[src/rtl/layer3_argmax.sv]
// Final classification stage: captures the layer-3 score vector and scans it
// one element per clock to find the index and value of the largest signed score.
module layer3_argmax #(
    parameter int NUM_CLASSES = 16,
    parameter int WIDTH       = 16,
    parameter int IDX_W       = 4
) (
    input  logic                         clk,
    input  logic                         reset,
    input  logic                         in_valid,
    output logic                         in_ready,
    input  logic [NUM_CLASSES*WIDTH-1:0] N_flat,
    output logic                         out_valid,
    input  logic                         out_ready,
    output logic [IDX_W-1:0]             class_idx,
    output logic [WIDTH-1:0]             class_score,
    output logic                         all_zero
);

    typedef enum logic [1:0] {
        ST_IDLE = 2'd0,
        ST_SCAN = 2'd1,
        ST_DONE = 2'd2
    } state_t;

    localparam logic [IDX_W-1:0] IDX_ONE  = IDX_W'(1);
    localparam logic [IDX_W-1:0] IDX_LAST = IDX_W'(NUM_CLASSES - 1);
    localparam logic [WIDTH-1:0] VAL_ZERO = {WIDTH{1'b0}};

    state_t                         r_state,       w_state_nx;
    logic [NUM_CLASSES*WIDTH-1:0]   r_cap,         w_cap_nx;
    logic [IDX_W-1:0]               r_ptr,         w_ptr_nx;
    logic [WIDTH-1:0]               r_best_val,    w_best_val_nx;
    logic [IDX_W-1:0]               r_best_idx,    w_best_idx_nx;
    logic                           r_nz,          w_nz_nx;
    logic                           r_out_valid,   w_out_valid_nx;
    logic [IDX_W-1:0]               r_class_idx,   w_class_idx_nx;
    logic [WIDTH-1:0]               r_class_score, w_class_score_nx;
    logic                           r_all_zero,    w_all_zero_nx;

    logic [WIDTH-1:0]               w_elem;
    logic [WIDTH-1:0]               w_elem0;
    logic                           w_elem_gt;
    logic                           w_elem_pos;
    logic [WIDTH-1:0]               w_scan_val;
    logic [IDX_W-1:0]               w_scan_idx;
    logic                           w_scan_nz;

    assign w_elem     = r_cap[r_ptr*WIDTH +: WIDTH];
    assign w_elem0    = N_flat[WIDTH-1:0];
    assign w_elem_gt  = $signed(w_elem) > $signed(r_best_val);
    assign w_elem_pos = $signed(w_elem) > $signed(VAL_ZERO);

    // Running best after folding in the current element; strict compare keeps the lower index on ties.
    always_comb begin
        w_scan_val = r_best_val;
        w_scan_idx = r_best_idx;
        w_scan_nz  = r_nz | w_elem_pos;
        if (w_elem_gt) begin
            w_scan_val = w_elem;
            w_scan_idx = r_ptr;
        end else begin
            w_scan_val = r_best_val;
            w_scan_idx = r_best_idx;
        end
    end

    // Next-state and datapath update for the capture/scan/present sequence.
    always_comb begin
        w_state_nx       = r_state;
        w_cap_nx         = r_cap;
        w_ptr_nx         = r_ptr;
        w_best_val_nx    = r_best_val;
        w_best_idx_nx    = r_best_idx;
        w_nz_nx          = r_nz;
        w_out_valid_nx   = r_out_valid;
        w_class_idx_nx   = r_class_idx;
        w_class_score_nx = r_class_score;
        w_all_zero_nx    = r_all_zero;
        case (r_state)
            ST_IDLE: begin
                if (in_valid) begin
                    w_state_nx    = ST_SCAN;
                    w_cap_nx      = N_flat;
                    w_best_val_nx = w_elem0;
                    w_best_idx_nx = {IDX_W{1'b0}};
                    w_ptr_nx      = IDX_ONE;
                    w_nz_nx       = $signed(w_elem0) > $signed(VAL_ZERO);
                end else begin
                    w_state_nx = ST_IDLE;
                end
            end
            ST_SCAN: begin
                w_best_val_nx = w_scan_val;
                w_best_idx_nx = w_scan_idx;
                w_nz_nx       = w_scan_nz;
                if (r_ptr == IDX_LAST) begin
                    w_state_nx       = ST_DONE;
                    w_out_valid_nx   = 1'b1;
                    w_class_idx_nx   = w_scan_idx;
                    w_class_score_nx = w_scan_val;
                    w_all_zero_nx    = ~w_scan_nz;
                end else begin
                    w_ptr_nx = r_ptr + IDX_ONE;
                end
            end
            ST_DONE: begin
                if (out_ready) begin
                    w_state_nx     = ST_IDLE;
                    w_out_valid_nx = 1'b0;
                end else begin
                    w_state_nx = ST_DONE;
                end
            end
            default: begin
                w_state_nx     = ST_IDLE;
                w_out_valid_nx = 1'b0;
            end
        endcase
    end

    // State and result registers; reset aborts any scan in flight.
    always_ff @(posedge clk or negedge reset) begin
        if (!reset) begin
            r_state       <= ST_IDLE;
            r_cap         <= {(NUM_CLASSES*WIDTH){1'b0}};
            r_ptr         <= {IDX_W{1'b0}};
            r_best_val    <= {WIDTH{1'b0}};
            r_best_idx    <= {IDX_W{1'b0}};
            r_nz          <= 1'b0;
            r_out_valid   <= 1'b0;
            r_class_idx   <= {IDX_W{1'b0}};
            r_class_score <= {WIDTH{1'b0}};
            r_all_zero    <= 1'b0;
        end else begin
            r_state       <= w_state_nx;
            r_cap         <= w_cap_nx;
            r_ptr         <= w_ptr_nx;
            r_best_val    <= w_best_val_nx;
            r_best_idx    <= w_best_idx_nx;
            r_nz          <= w_nz_nx;
            r_out_valid   <= w_out_valid_nx;
            r_class_idx   <= w_class_idx_nx;
            r_class_score <= w_class_score_nx;
            r_all_zero    <= w_all_zero_nx;
        end
    end

    assign in_ready    = (r_state == ST_IDLE);
    assign out_valid   = r_out_valid;
    assign class_idx   = r_class_idx;
    assign class_score = r_class_score;
    assign all_zero    = r_all_zero;

endmodule

[config.mk]
export PLATFORM = asap7
export DESIGN_NAME = layer3_argmax
export DESIGN_NICKNAME = d
export VERILOG_FILES = /design/src/rtl/layer3_argmax.sv
export SDC_FILE = /design/constraint.sdc
export NUM_CORES = 1
export LEC_CHECK = 0
export BUFFER_PORTS_ARGS = -buffer_cell BUFx3_ASAP7_75t_R
export CORE_UTILIZATION = 51
export CORNER = TC
export DETAILED_ROUTE_END_ITERATION = 16
export GPL_TIMING_DRIVEN = 0
export PLACE_DENSITY = 0.74
export RECOVER_POWER = 50
export SETUP_SLACK_MARGIN = 10.0
export SYNTH_ARGS = -nofsm -noshare
export SYNTH_HDL_FRONTEND = slang
export SYNTH_SLANG_ARGS = --single-unit
[constraint.sdc]
# times in ps, capacitances in fF
create_clock -name clk -period 658 [get_ports clk]
set_clock_uncertainty 15 [all_clocks]
set_input_delay 0 -clock clk [delete_from_list [all_inputs] [get_ports clk]]
set_output_delay 0 -clock clk [all_outputs]
set_load 1 [all_outputs]
==> results.sh, run 1 <==
export IMPL_cap_violations=2
export IMPL_drtAntennaViolNets=0
export IMPL_p_leak_uw=0.274
export IMPL_slew_viol_final=308
export IMPL_synth_seq_cells=305
export IMPL_synthArstFlopShare=1.00
export IMPL_cts_htree_levels=1
export IMPL_drive_above_1_share=0.548
export IMPL_drc=0
export IMPL_path_cells="BUFx6f > BUFx12f > BUFx3 > AND2x2 > AO21x1 > AO21x1 > AO221x1 > OAI21x1 > XNOR2x2 > AND4x1 > OA211x2 > BUFx3 > OA31x2 > NAND2x1 > OA222x2 > BUFx2"
export IMPL_synth_area_leaders="DFFASRHQNx1 48%, AO21x1 12%, NOR2x1 7.6%"
export IMPL_final_common_cell="BUFx2"
export IMPL_peakVddDrop_mv=9.73
export IMPL_num_fill_cells=1929
export IMPL_rows=80
export IMPL_cts_tree="done"
export IMPL_clock_latency_ps=94
export IMPL_hold_violations=131
export IMPL_syn_to_final_growth_pct=53.4
export IMPL_synth_cells=1642
export IMPL_synth_cell_types=41
export IMPL_placedCellCount=2391
export IMPL_min_period_over_period=0.969
export IMPL_die_area_um2=562
export IMPL_clock_sinks=305
export IMPL_setup_worst_path_start_class="flip-flop"
export IMPL_period_minus_slack_ps=637
export IMPL_place_congestion=0.650
export IMPL_max_slew_margin=-0.870
export IMPL_num_vias=25400
export IMPL_worst_path_max_fanout=10
export IMPL_track_usage=0.166
export IMPL_hpwl_mm=5.66
export IMPL_setup_violations_final=0
export IMPL_cts_resized=0
export IMPL_postCtsHoldBufs=486
export IMPL_max_slew_worst_pin_slew_ps=598
export IMPL_cts_root_buf="BUFx8"
export IMPL_crit_type="flip-flop to flip-flop"
export IMPL_critPathRequiredTime_ps=714
export IMPL_critical_path_endpoint_type="flip-flop"
export IMPL_drt_initial_drc_count=720
export IMPL_ioPinCount=283
export IMPL_critPathTopFamily="compound AO/OA/AOI/OAI gates"
export IMPL_cts_buffer_depth=3
export IMPL_cts_buffers=18
export IMPL_clk_pin_slew_ps=23
export IMPL_grt_pass1_wl_mm=11.5
export IMPL_ys_flop_type="DFFASRHQNx1"
export IMPL_slowest_stage="DFFASRHQNx1"
export IMPL_drt_pass1_iterations=6
export IMPL_io_buffers=282
export IMPL_nNetsFinal=3581
export IMPL_hold_class="input port to flip-flop"
export IMPL_post_cts_setup_buffers=0
export IMPL_yosysTopAreaCellShare=0.481
export IMPL_regArea_um2=116
export IMPL_die_w_um=23.7
export IMPL_fin_hold_ws_ps=-40.9
export IMPL_fin_cells=3492
export IMPL_critPathMaxStageDelay_ps=62
export IMPL_post_synth_top_area_cell="DFFASRHQNx1"
export IMPL_violations="hold timing, capacitance limit, slew limit"
export IMPL_routed_wirelength_mm=9.25
export IMPL_synth_area_um2=241
export IMPL_max_freq_mhz=1570
export IMPL_initial_core_util=0.514
export IMPL_yosysSeqAreaShare=0.481
export IMPL_power_density_nw_per_um2=11000
export IMPL_grt_pass1_vias=19900
export IMPL_rsz0062_at_grt="no"
export IMPL_core_area_um2=468
export IMPL_synth_area_per_cell_um2=0.146
export IMPL_die_height_um=23.7
export IMPL_vias_per_cell=7.26
export IMPL_status="complete, but fails checks"
export IMPL_grt_overflow=0
export IMPL_crit_buf_inv=5
export IMPL_wl_per_cell_um=2.65
export IMPL_yosysWarnings=1
export IMPL_tns_ps=0
export IMPL_multi_input_area_um2=111
export IMPL_antennaDiodeCount=0
export IMPL_layout_common_cells="1183 x BUFx2, 332 x AO21x1, 305 x DFFASRHQNx1, 305 x TIEHIx1, 287 x BUFx3"
export IMPL_cp_arrival_ps=693
export IMPL_grt_max_degree=114
-- power by group --
group | internal [uW] | total, uW | switching (uW)
clock network | 229 | 434 | 206
registers | 933 | 1160 | 225
logic | 1280 | 2480 | 1200
-- routing by layer --
metal	wire (um)	share of wire	global-route usage
M2	2450	0.26	0.369
M6	23	0.0025	0
M4	1550	0.17	0.0485
M3	4740	0.51	0.353
M5	482	0.052	0.0427
M7	12	0.0013	0.000896
-- sequential cells by signal (all words and copies together) (netlist names), 2 cells and up --
name         cells
class_idx        4
r_cap          256
r_state          2
r_ptr            4
r_best_val      16
r_best_idx       4
class_score     16
-- worst reg2reg max path, stage by stage, from the launching register on --
cell and delay [ps]:
DFFASRHQNx1 62, BUFx6f 27, BUFx12f 22, BUFx3 34, AND2x2 29, AO21x1 23, AO21x1 27, AO221x1 40
OAI21x1 42, XNOR2x2 50, AND4x1 21, OA211x2 37, BUFx3 25, OA31x2 39, NAND2x1 55, OA222x2 53
BUFx2 18
-- synth_stat cells (5+ instances only) --
library cell / number
OA21x2: 18
OR2x2: 24
AO32x1: 5
AO21x1: 332
OAI21x1: 30
OAI22x1: 5
BUFx3: 17
AOI22x1: 8
AO22x1: 6
AO221x1: 7
AOI211x1: 8
NAND2x1: 84
INVx1: 95
AND2x2: 136
NOR2x1: 210
OR4x1: 20
XNOR2x2: 17
OR3x1: 38
OA31x2: 6
BUFx2: 99
AOI21x1: 16
OA222x2: 6
OA211x2: 70
OR5x1: 6
MAJx2: 6
AND4x1: 5
AO31x2: 16
AND3x1: 17
DFFASRHQNx1: 305
BUFx6f: 5
-- stage by stage --
stage / cell area [um^2] / setup WS [ps] / utilization / power [uW]
final: 369 / 20.5 / 0.789 / 4070
after global routing: 369 / 13.8 / 0.789 / 4140
after CTS: 327 / 52.3 / 0.700 / 3790
after detailed placement: 285 / 55.5 / 0.608 / 3170
after global placement: 283 / 56.3 / 0.605 / 3150
after floorplan: 254 / 132 / - / 2780
-- worst paths after layout --
path                       cells past startpoint  slack (ps)             to  startpoint
max                                           16          21  r_best_val[2]    r_ptr[0]
min                                            5         -41      r_cap[36]  N_flat[36]
max reg2reg                                   16          21  r_best_val[2]    r_ptr[0]
min reg2reg                                    1          42       all_zero    all_zero
max in group asynchronous                      7         386     r_cap[175]       reset
min in group asynchronous                      7          66           r_nz       reset
-- area by class of cell --
type | count | share of cell area
Timing Repair Buffer | 1355 | 0.279
Sequential cell | 305 | 0.313
Buffer | 123 | 0.0266
Multi-Input combinational cell | 1115 | 0.300
Clock buffer | 27 | 0.0192
Inverter | 98 | 0.0117
Tie cell | 305 | 0.0362
Tap cell | 160 | 0.0126
Clock inverter | 4 | 0.000948
-- cell families after synthesis --
family	synth area share
xor gates and xnor gates	0.0127
buffers and inverters	0.0588
other	0.000182
adders and majority gates	0.00327
and+or+nand+nor	0.202
DFF	0.481
AOI/OAI and AO/OA	0.242
Note: power is estimated with default switching activity, not from simulation.
==> inputs of run 2 (changes only) <==
- PLACE_DENSITY: 0.74 -> 0.7
==> results.sh, run 2 (synthesis gave the netlist of run 1 again) <==
export IMPL_status="complete, but fails checks"
export IMPL_violations="hold timing, capacitance limit, slew limit"
export IMPL_core_area_um2=468
export IMPL_cts_htree_levels=1
export IMPL_r2r_end="r_best_val[2]"
export IMPL_fin_hold_ws_ps=-37.7
export IMPL_num_vias=24900
export IMPL_power_uw=4050
export IMPL_initial_core_util=0.514
export IMPL_wl_per_cell_um=2.62
export IMPL_grt_pass1_wl_mm=11.4
export IMPL_hpwl_mm=5.73
export IMPL_cts_tree="done"
export IMPL_grt_use_m4=0.0521
export IMPL_drc=0
export IMPL_nNetsFinal=3578
export IMPL_clock_latency_ps=92
export IMPL_rr_worst_depth=15
export IMPL_top_usage_layer="M2"
export IMPL_io_buffers=282
export IMPL_cts_buffer_depth=3
export IMPL_use_m3=0.343
export IMPL_p_leak_uw=0.274
export IMPL_cp_arrival_ps=674
export IMPL_hold_class="input port to flip-flop"
export IMPL_drt_initial_drc_count=638
export IMPL_final_common_cell="BUFx2"
export IMPL_holdPathStages=5
export IMPL_wl_m4_mm=1.44
export IMPL_cts_buffers=18
export IMPL_slew_viol_final=310
export IMPL_cap_violations=2
export IMPL_tns_ps=0
export IMPL_place_congestion=0.634
export IMPL_grt_max_degree=107
export IMPL_drt_pass1_iterations=4
export IMPL_post_cts_setup_buffers=0
export IMPL_critical_path_endpoint_type="flip-flop"
export IMPL_hold_violations=141
export IMPL_setup_worst_path_start_class="flip-flop"
export IMPL_timing_rr_start="r_ptr[0]"
export IMPL_crit_type="flip-flop to flip-flop"
export IMPL_peakVddDrop_mv=7.00
export IMPL_grt_util_m2=0.375
export IMPL_worstHoldStart="N_flat[41]"
export IMPL_grt_overflow=0
export IMPL_routed_wirelength_mm=9.14
export IMPL_rsz0062_at_grt="no"
export IMPL_layout_common_cells="1179 x BUFx2, 332 x AO21x1, 305 x DFFASRHQNx1, 305 x TIEHIx1, 287 x BUFx3"
export IMPL_drtAntennaViolNets=0
export IMPL_min_period_over_period=0.942
export IMPL_die_height_um=23.7
export IMPL_antennaDiodeCount=0
export IMPL_grt_pass1_vias=19300
export IMPL_postCtsHoldBufs=485
export IMPL_rrSetupSlack_ps=38
export IMPL_max_slew_margin=-0.774
export IMPL_setup_violations_final=0
export IMPL_track_usage=0.165
export IMPL_drive_above_1_share=0.547
export IMPL_clk_pin_slew_ps=18
export IMPL_die_area_um2=562
export IMPL_route_m3_wl_mm=4.70
export IMPL_period_minus_slack_ps=620
export IMPL_m2_length_mm=2.58
export IMPL_worst_path_max_fanout=10
export IMPL_clock_sinks=305
export IMPL_final_util=0.789
export IMPL_critPathRequiredTime_ps=713
export IMPL_power_density_nw_per_um2=11000
export IMPL_rows=80
export IMPL_dp_slack_ps=52.0
export IMPL_fin_ws_ps=38.1
export IMPL_vias_per_cell=7.13
export IMPL_die_w_um=23.7
export IMPL_max_freq_mhz=1610
export IMPL_largest_reg_flops=256
export IMPL_min_to="r_cap[41]"
export IMPL_syn_to_final_growth_pct=53.4
export IMPL_cts_root_buf="BUFx8"
export IMPL_ioPinCount=283
export IMPL_regMostFlops="r_cap"
export IMPL_max_slew_worst_pin_slew_ps=568
==> run 2: cell count changes in the layout (fill, tap and decap cells not counted), sizes merged <==
cell  previous run  this run
BUF           1505      1501
INV            102       104
==> run 2: worst max-delay path: stages (launching register included) <==
cell	delay, ps
DFFASRHQNx1	62
BUFx6f	27
BUFx12f	21
BUFx3	31
AND2x2	28
AO21x1	22
AO21x1	26
AO221x1	40
OAI21x1	43
XNOR2x2	46
AND4x1	20
OA211x2	36
BUFx3	25
OA31x2	38
NAND2x1	55
OA222x2	51
==> run 2: power by group <==
group | switching [uW] | internal, uW
Sequential | 226 | 933
Clock | 207 | 228
Combinational | 1180 | 1270
==> run 2: metal layers <==
layer  vias to the layer above  part of all wire
M7                           -           0.00044
M6                           4            0.0014
M5                          10             0.044
M4                         383              0.16
M3                        2698              0.51
M2                       13200              0.28
M1                        8625                 -
==> run 2: worst max-delay path by stage <==
stage,from,endpoint,slack [ps],cells after the start
after global routing,r_ptr[0],r_best_val[2],26,15
final,r_ptr[0],r_best_val[2],38,15
after CTS,r_ptr[0],r_best_val[7],47,15
after global placement,r_ptr[0],r_best_val[7],51,15
after detailed placement,r_ptr[0],r_best_val[7],52,15
after floorplan,r_ptr[0],r_best_val[10],132,15
==> run 2: layout make-up <==
type / instances / area, um^2
Multi-Input combinational cell: 1115 / 111
Buffer: 123 / 9.81
Clock buffer: 26 / 7.03
Clock inverter: 6 / 0.525
Sequential cell: 305 / 116
Timing Repair Buffer: 1352 / 103
Inverter: 98 / 4.33
Tie cell: 305 / 13.3
Tap cell: 160 / 4.67
Fill cell: 2047 / 98.8
==> run 2: through the flow <==
step                      instance area [um^2]  cells
final                                      369   3490
after global routing                       369   3490
after CTS                                  328   2908
after detailed placement                   285   2391
after global placement                     283   2388
after floorplan                            254   1946
==> inputs of run 3 (changes only) <==
- RECOVER_POWER: 50 -> default
- SETUP_SLACK_MARGIN: 10.0 -> 2.0
==> results.sh, run 3 (synthesis gave the netlist of run 1 again) <==
export IMPL_r2r_end="r_best_val[5]"
export IMPL_place_congestion=0.634
export IMPL_io_buffers=282
export IMPL_drive_above_1_share=0.548
export IMPL_clock_latency_ps=91
export IMPL_min_period_over_period=0.966
export IMPL_antennaDiodeCount=0
export IMPL_setup_violations_final=0
export IMPL_cp_arrival_ps=692
export IMPL_num_fill_cells=2032
export IMPL_hold_class="input port to flip-flop"
export IMPL_grt_overflow=0
export IMPL_max_slew_margin=0.0184
export IMPL_routed_wirelength_mm=9.12
export IMPL_drt_initial_drc_count=632
export IMPL_rsz0062_at_grt="no"
export IMPL_fin_hold_ws_ps=-35.8
export IMPL_violations="hold timing"
export IMPL_rows=80
export IMPL_power_density_nw_per_um2=11000
export IMPL_timing_rr_start="r_ptr[0]"
export IMPL_drc=0
export IMPL_largest_reg_flops=256
export IMPL_layout_common_cells="1167 x BUFx2, 332 x AO21x1, 305 x DFFASRHQNx1, 305 x TIEHIx1, 298 x BUFx3"
export IMPL_max_slew_worst_pin_slew_ps=314
export IMPL_grt_max_degree=107
export IMPL_ioPinCount=283
export IMPL_clk_pin_slew_ps=18
export IMPL_setup_worst_path_start_class="flip-flop"
export IMPL_critPathRequiredTime_ps=715
export IMPL_syn_to_final_growth_pct=53.9
export IMPL_status="complete, but fails checks"
export IMPL_slowest_stage="DFFASRHQNx1"
export IMPL_period_minus_slack_ps=635
export IMPL_postCtsHoldBufs=485
export IMPL_crit_type="flip-flop to flip-flop"
export IMPL_rrSetupSlack_ps=23
export IMPL_hpwl_mm=5.73
export IMPL_die_area_um2=562
export IMPL_grt_pass1_wl_mm=11.4
export IMPL_hold_violations=132
export IMPL_crit_buf_inv=5
export IMPL_post_cts_setup_buffers=0
export IMPL_max_freq_mhz=1570
export IMPL_crit_path_start="r_ptr[0]"
export IMPL_slew_viol_final=0
export IMPL_regMostFlops="r_cap"
export IMPL_crit_cells=16
export IMPL_critical_path_endpoint="r_best_val[5]"
export IMPL_cts_htree_levels=1
export IMPL_multi_input_area_um2=111
export IMPL_die_height_um=23.7
export IMPL_critPathMaxStageDelay_ps=62
export IMPL_num_vias=24900
export IMPL_tns_ps=0
export IMPL_cts_root_buf="BUFx8"
export IMPL_path_cells="BUFx6f > BUFx12f > BUFx3 > AND2x2 > AO21x1 > AO21x1 > AO221x1 > OAI21x1 > XNOR2x2 > AND4x1 > OA211x2 > BUFx3 > OA31x2 > NAND2x1 > OA222x2 > BUFx2"
export IMPL_nNetsFinal=3580
export IMPL_die_w_um=23.7
export IMPL_peakVddDrop_mv=7.00
export IMPL_grt_pass1_vias=19300
export IMPL_cts_buffer_depth=3
export IMPL_track_usage=0.165
export IMPL_rr_worst_depth=16
export IMPL_power_uw=4060
export IMPL_core_area_um2=468
export IMPL_clock_sinks=305
export IMPL_worst_path_max_fanout=10
export IMPL_critPathTopFamily="compound AO/OA/AOI/OAI gates"
export IMPL_vias_per_cell=7.13
export IMPL_p_leak_uw=0.276
export IMPL_drtAntennaViolNets=0
export IMPL_initial_core_util=0.514
export IMPL_cap_violations=0
export IMPL_cts_buffers=18
export IMPL_final_common_cell="BUFx2"
export IMPL_critical_path_endpoint_type="flip-flop"
export IMPL_cts_tree="done"
export IMPL_drt_pass1_iterations=4
export IMPL_wl_per_cell_um=2.61
export IMPL_regArea_um2=116
run 3: cell types whose count changed in the layout (fill, tap and decap cells not counted), sizes merged:
| cell | before | now |
|---|---|---|
| BUF | 1501 | 1503 |
run 3: worst min path at each step:
stage / slack, ps / cells after the start / to / from
floorplan: -36 / 0 / all_zero / reset
global placement: 8 / 2 / r_cap[140] / N_flat[140]
detailed placement: 6 / 2 / class_idx[1] / reset
CTS: -87 / 2 / r_cap[16] / N_flat[16]
global route: -38 / 5 / r_cap[65] / N_flat[65]
finish: -36 / 5 / r_cap[227] / N_flat[227]
run 3: routing by layer:
metal / wire length, um / share of wire / global-route usage
M2: 2570 / 0.28 / 0.375
M7: 3 / 0.00033 / 0
M6: 22 / 0.0024 / 0
M4: 1440 / 0.16 / 0.0521
M5: 393 / 0.043 / 0.0387
M3: 4700 / 0.51 / 0.343
run 3: final cells by class:
type | instances | area share
buffer | 123 | 0.0265
inverter | 98 | 0.0117
tap | 160 | 0.0126
timing repair buffer | 1354 | 0.281
sequential | 305 | 0.312
clock buffer | 26 | 0.0190
tie | 305 | 0.0360
clock inverter | 6 | 0.00142
multi-input combinational | 1115 | 0.299
run 3: where the power goes:
group,internal (uW),total (uW),switching (uW)
Combinational,1280,2470,1180
Clock,228,434,205
Sequential,931,1160,226
run 3: through the flow:
step / setup slack, ps / cell area [um^2] / cells / utilization
detailed placement: 52.0 / 285 / 2391 / 0.608
CTS: 47.3 / 328 / 2908 / 0.700
global route: 8.99 / 370 / 3492 / 0.791
floorplan: 132 / 254 / 1946 / -
global placement: 51.0 / 283 / 2388 / 0.605
finish: 22.6 / 370 / 3492 / 0.791
run 3: worst reg2reg max path, stage delays in order (launching register included):
cell and delay (ps):
DFFASRHQNx1 62, BUFx6f 27, BUFx12f 22, BUFx3 34, AND2x2 28, AO21x1 22
AO21x1 26, AO221x1 40, OAI21x1 44, XNOR2x2 49, AND4x1 20, OA211x2 36
BUFx3 25, OA31x2 39, NAND2x1 54, OA222x2 54, BUFx2 19
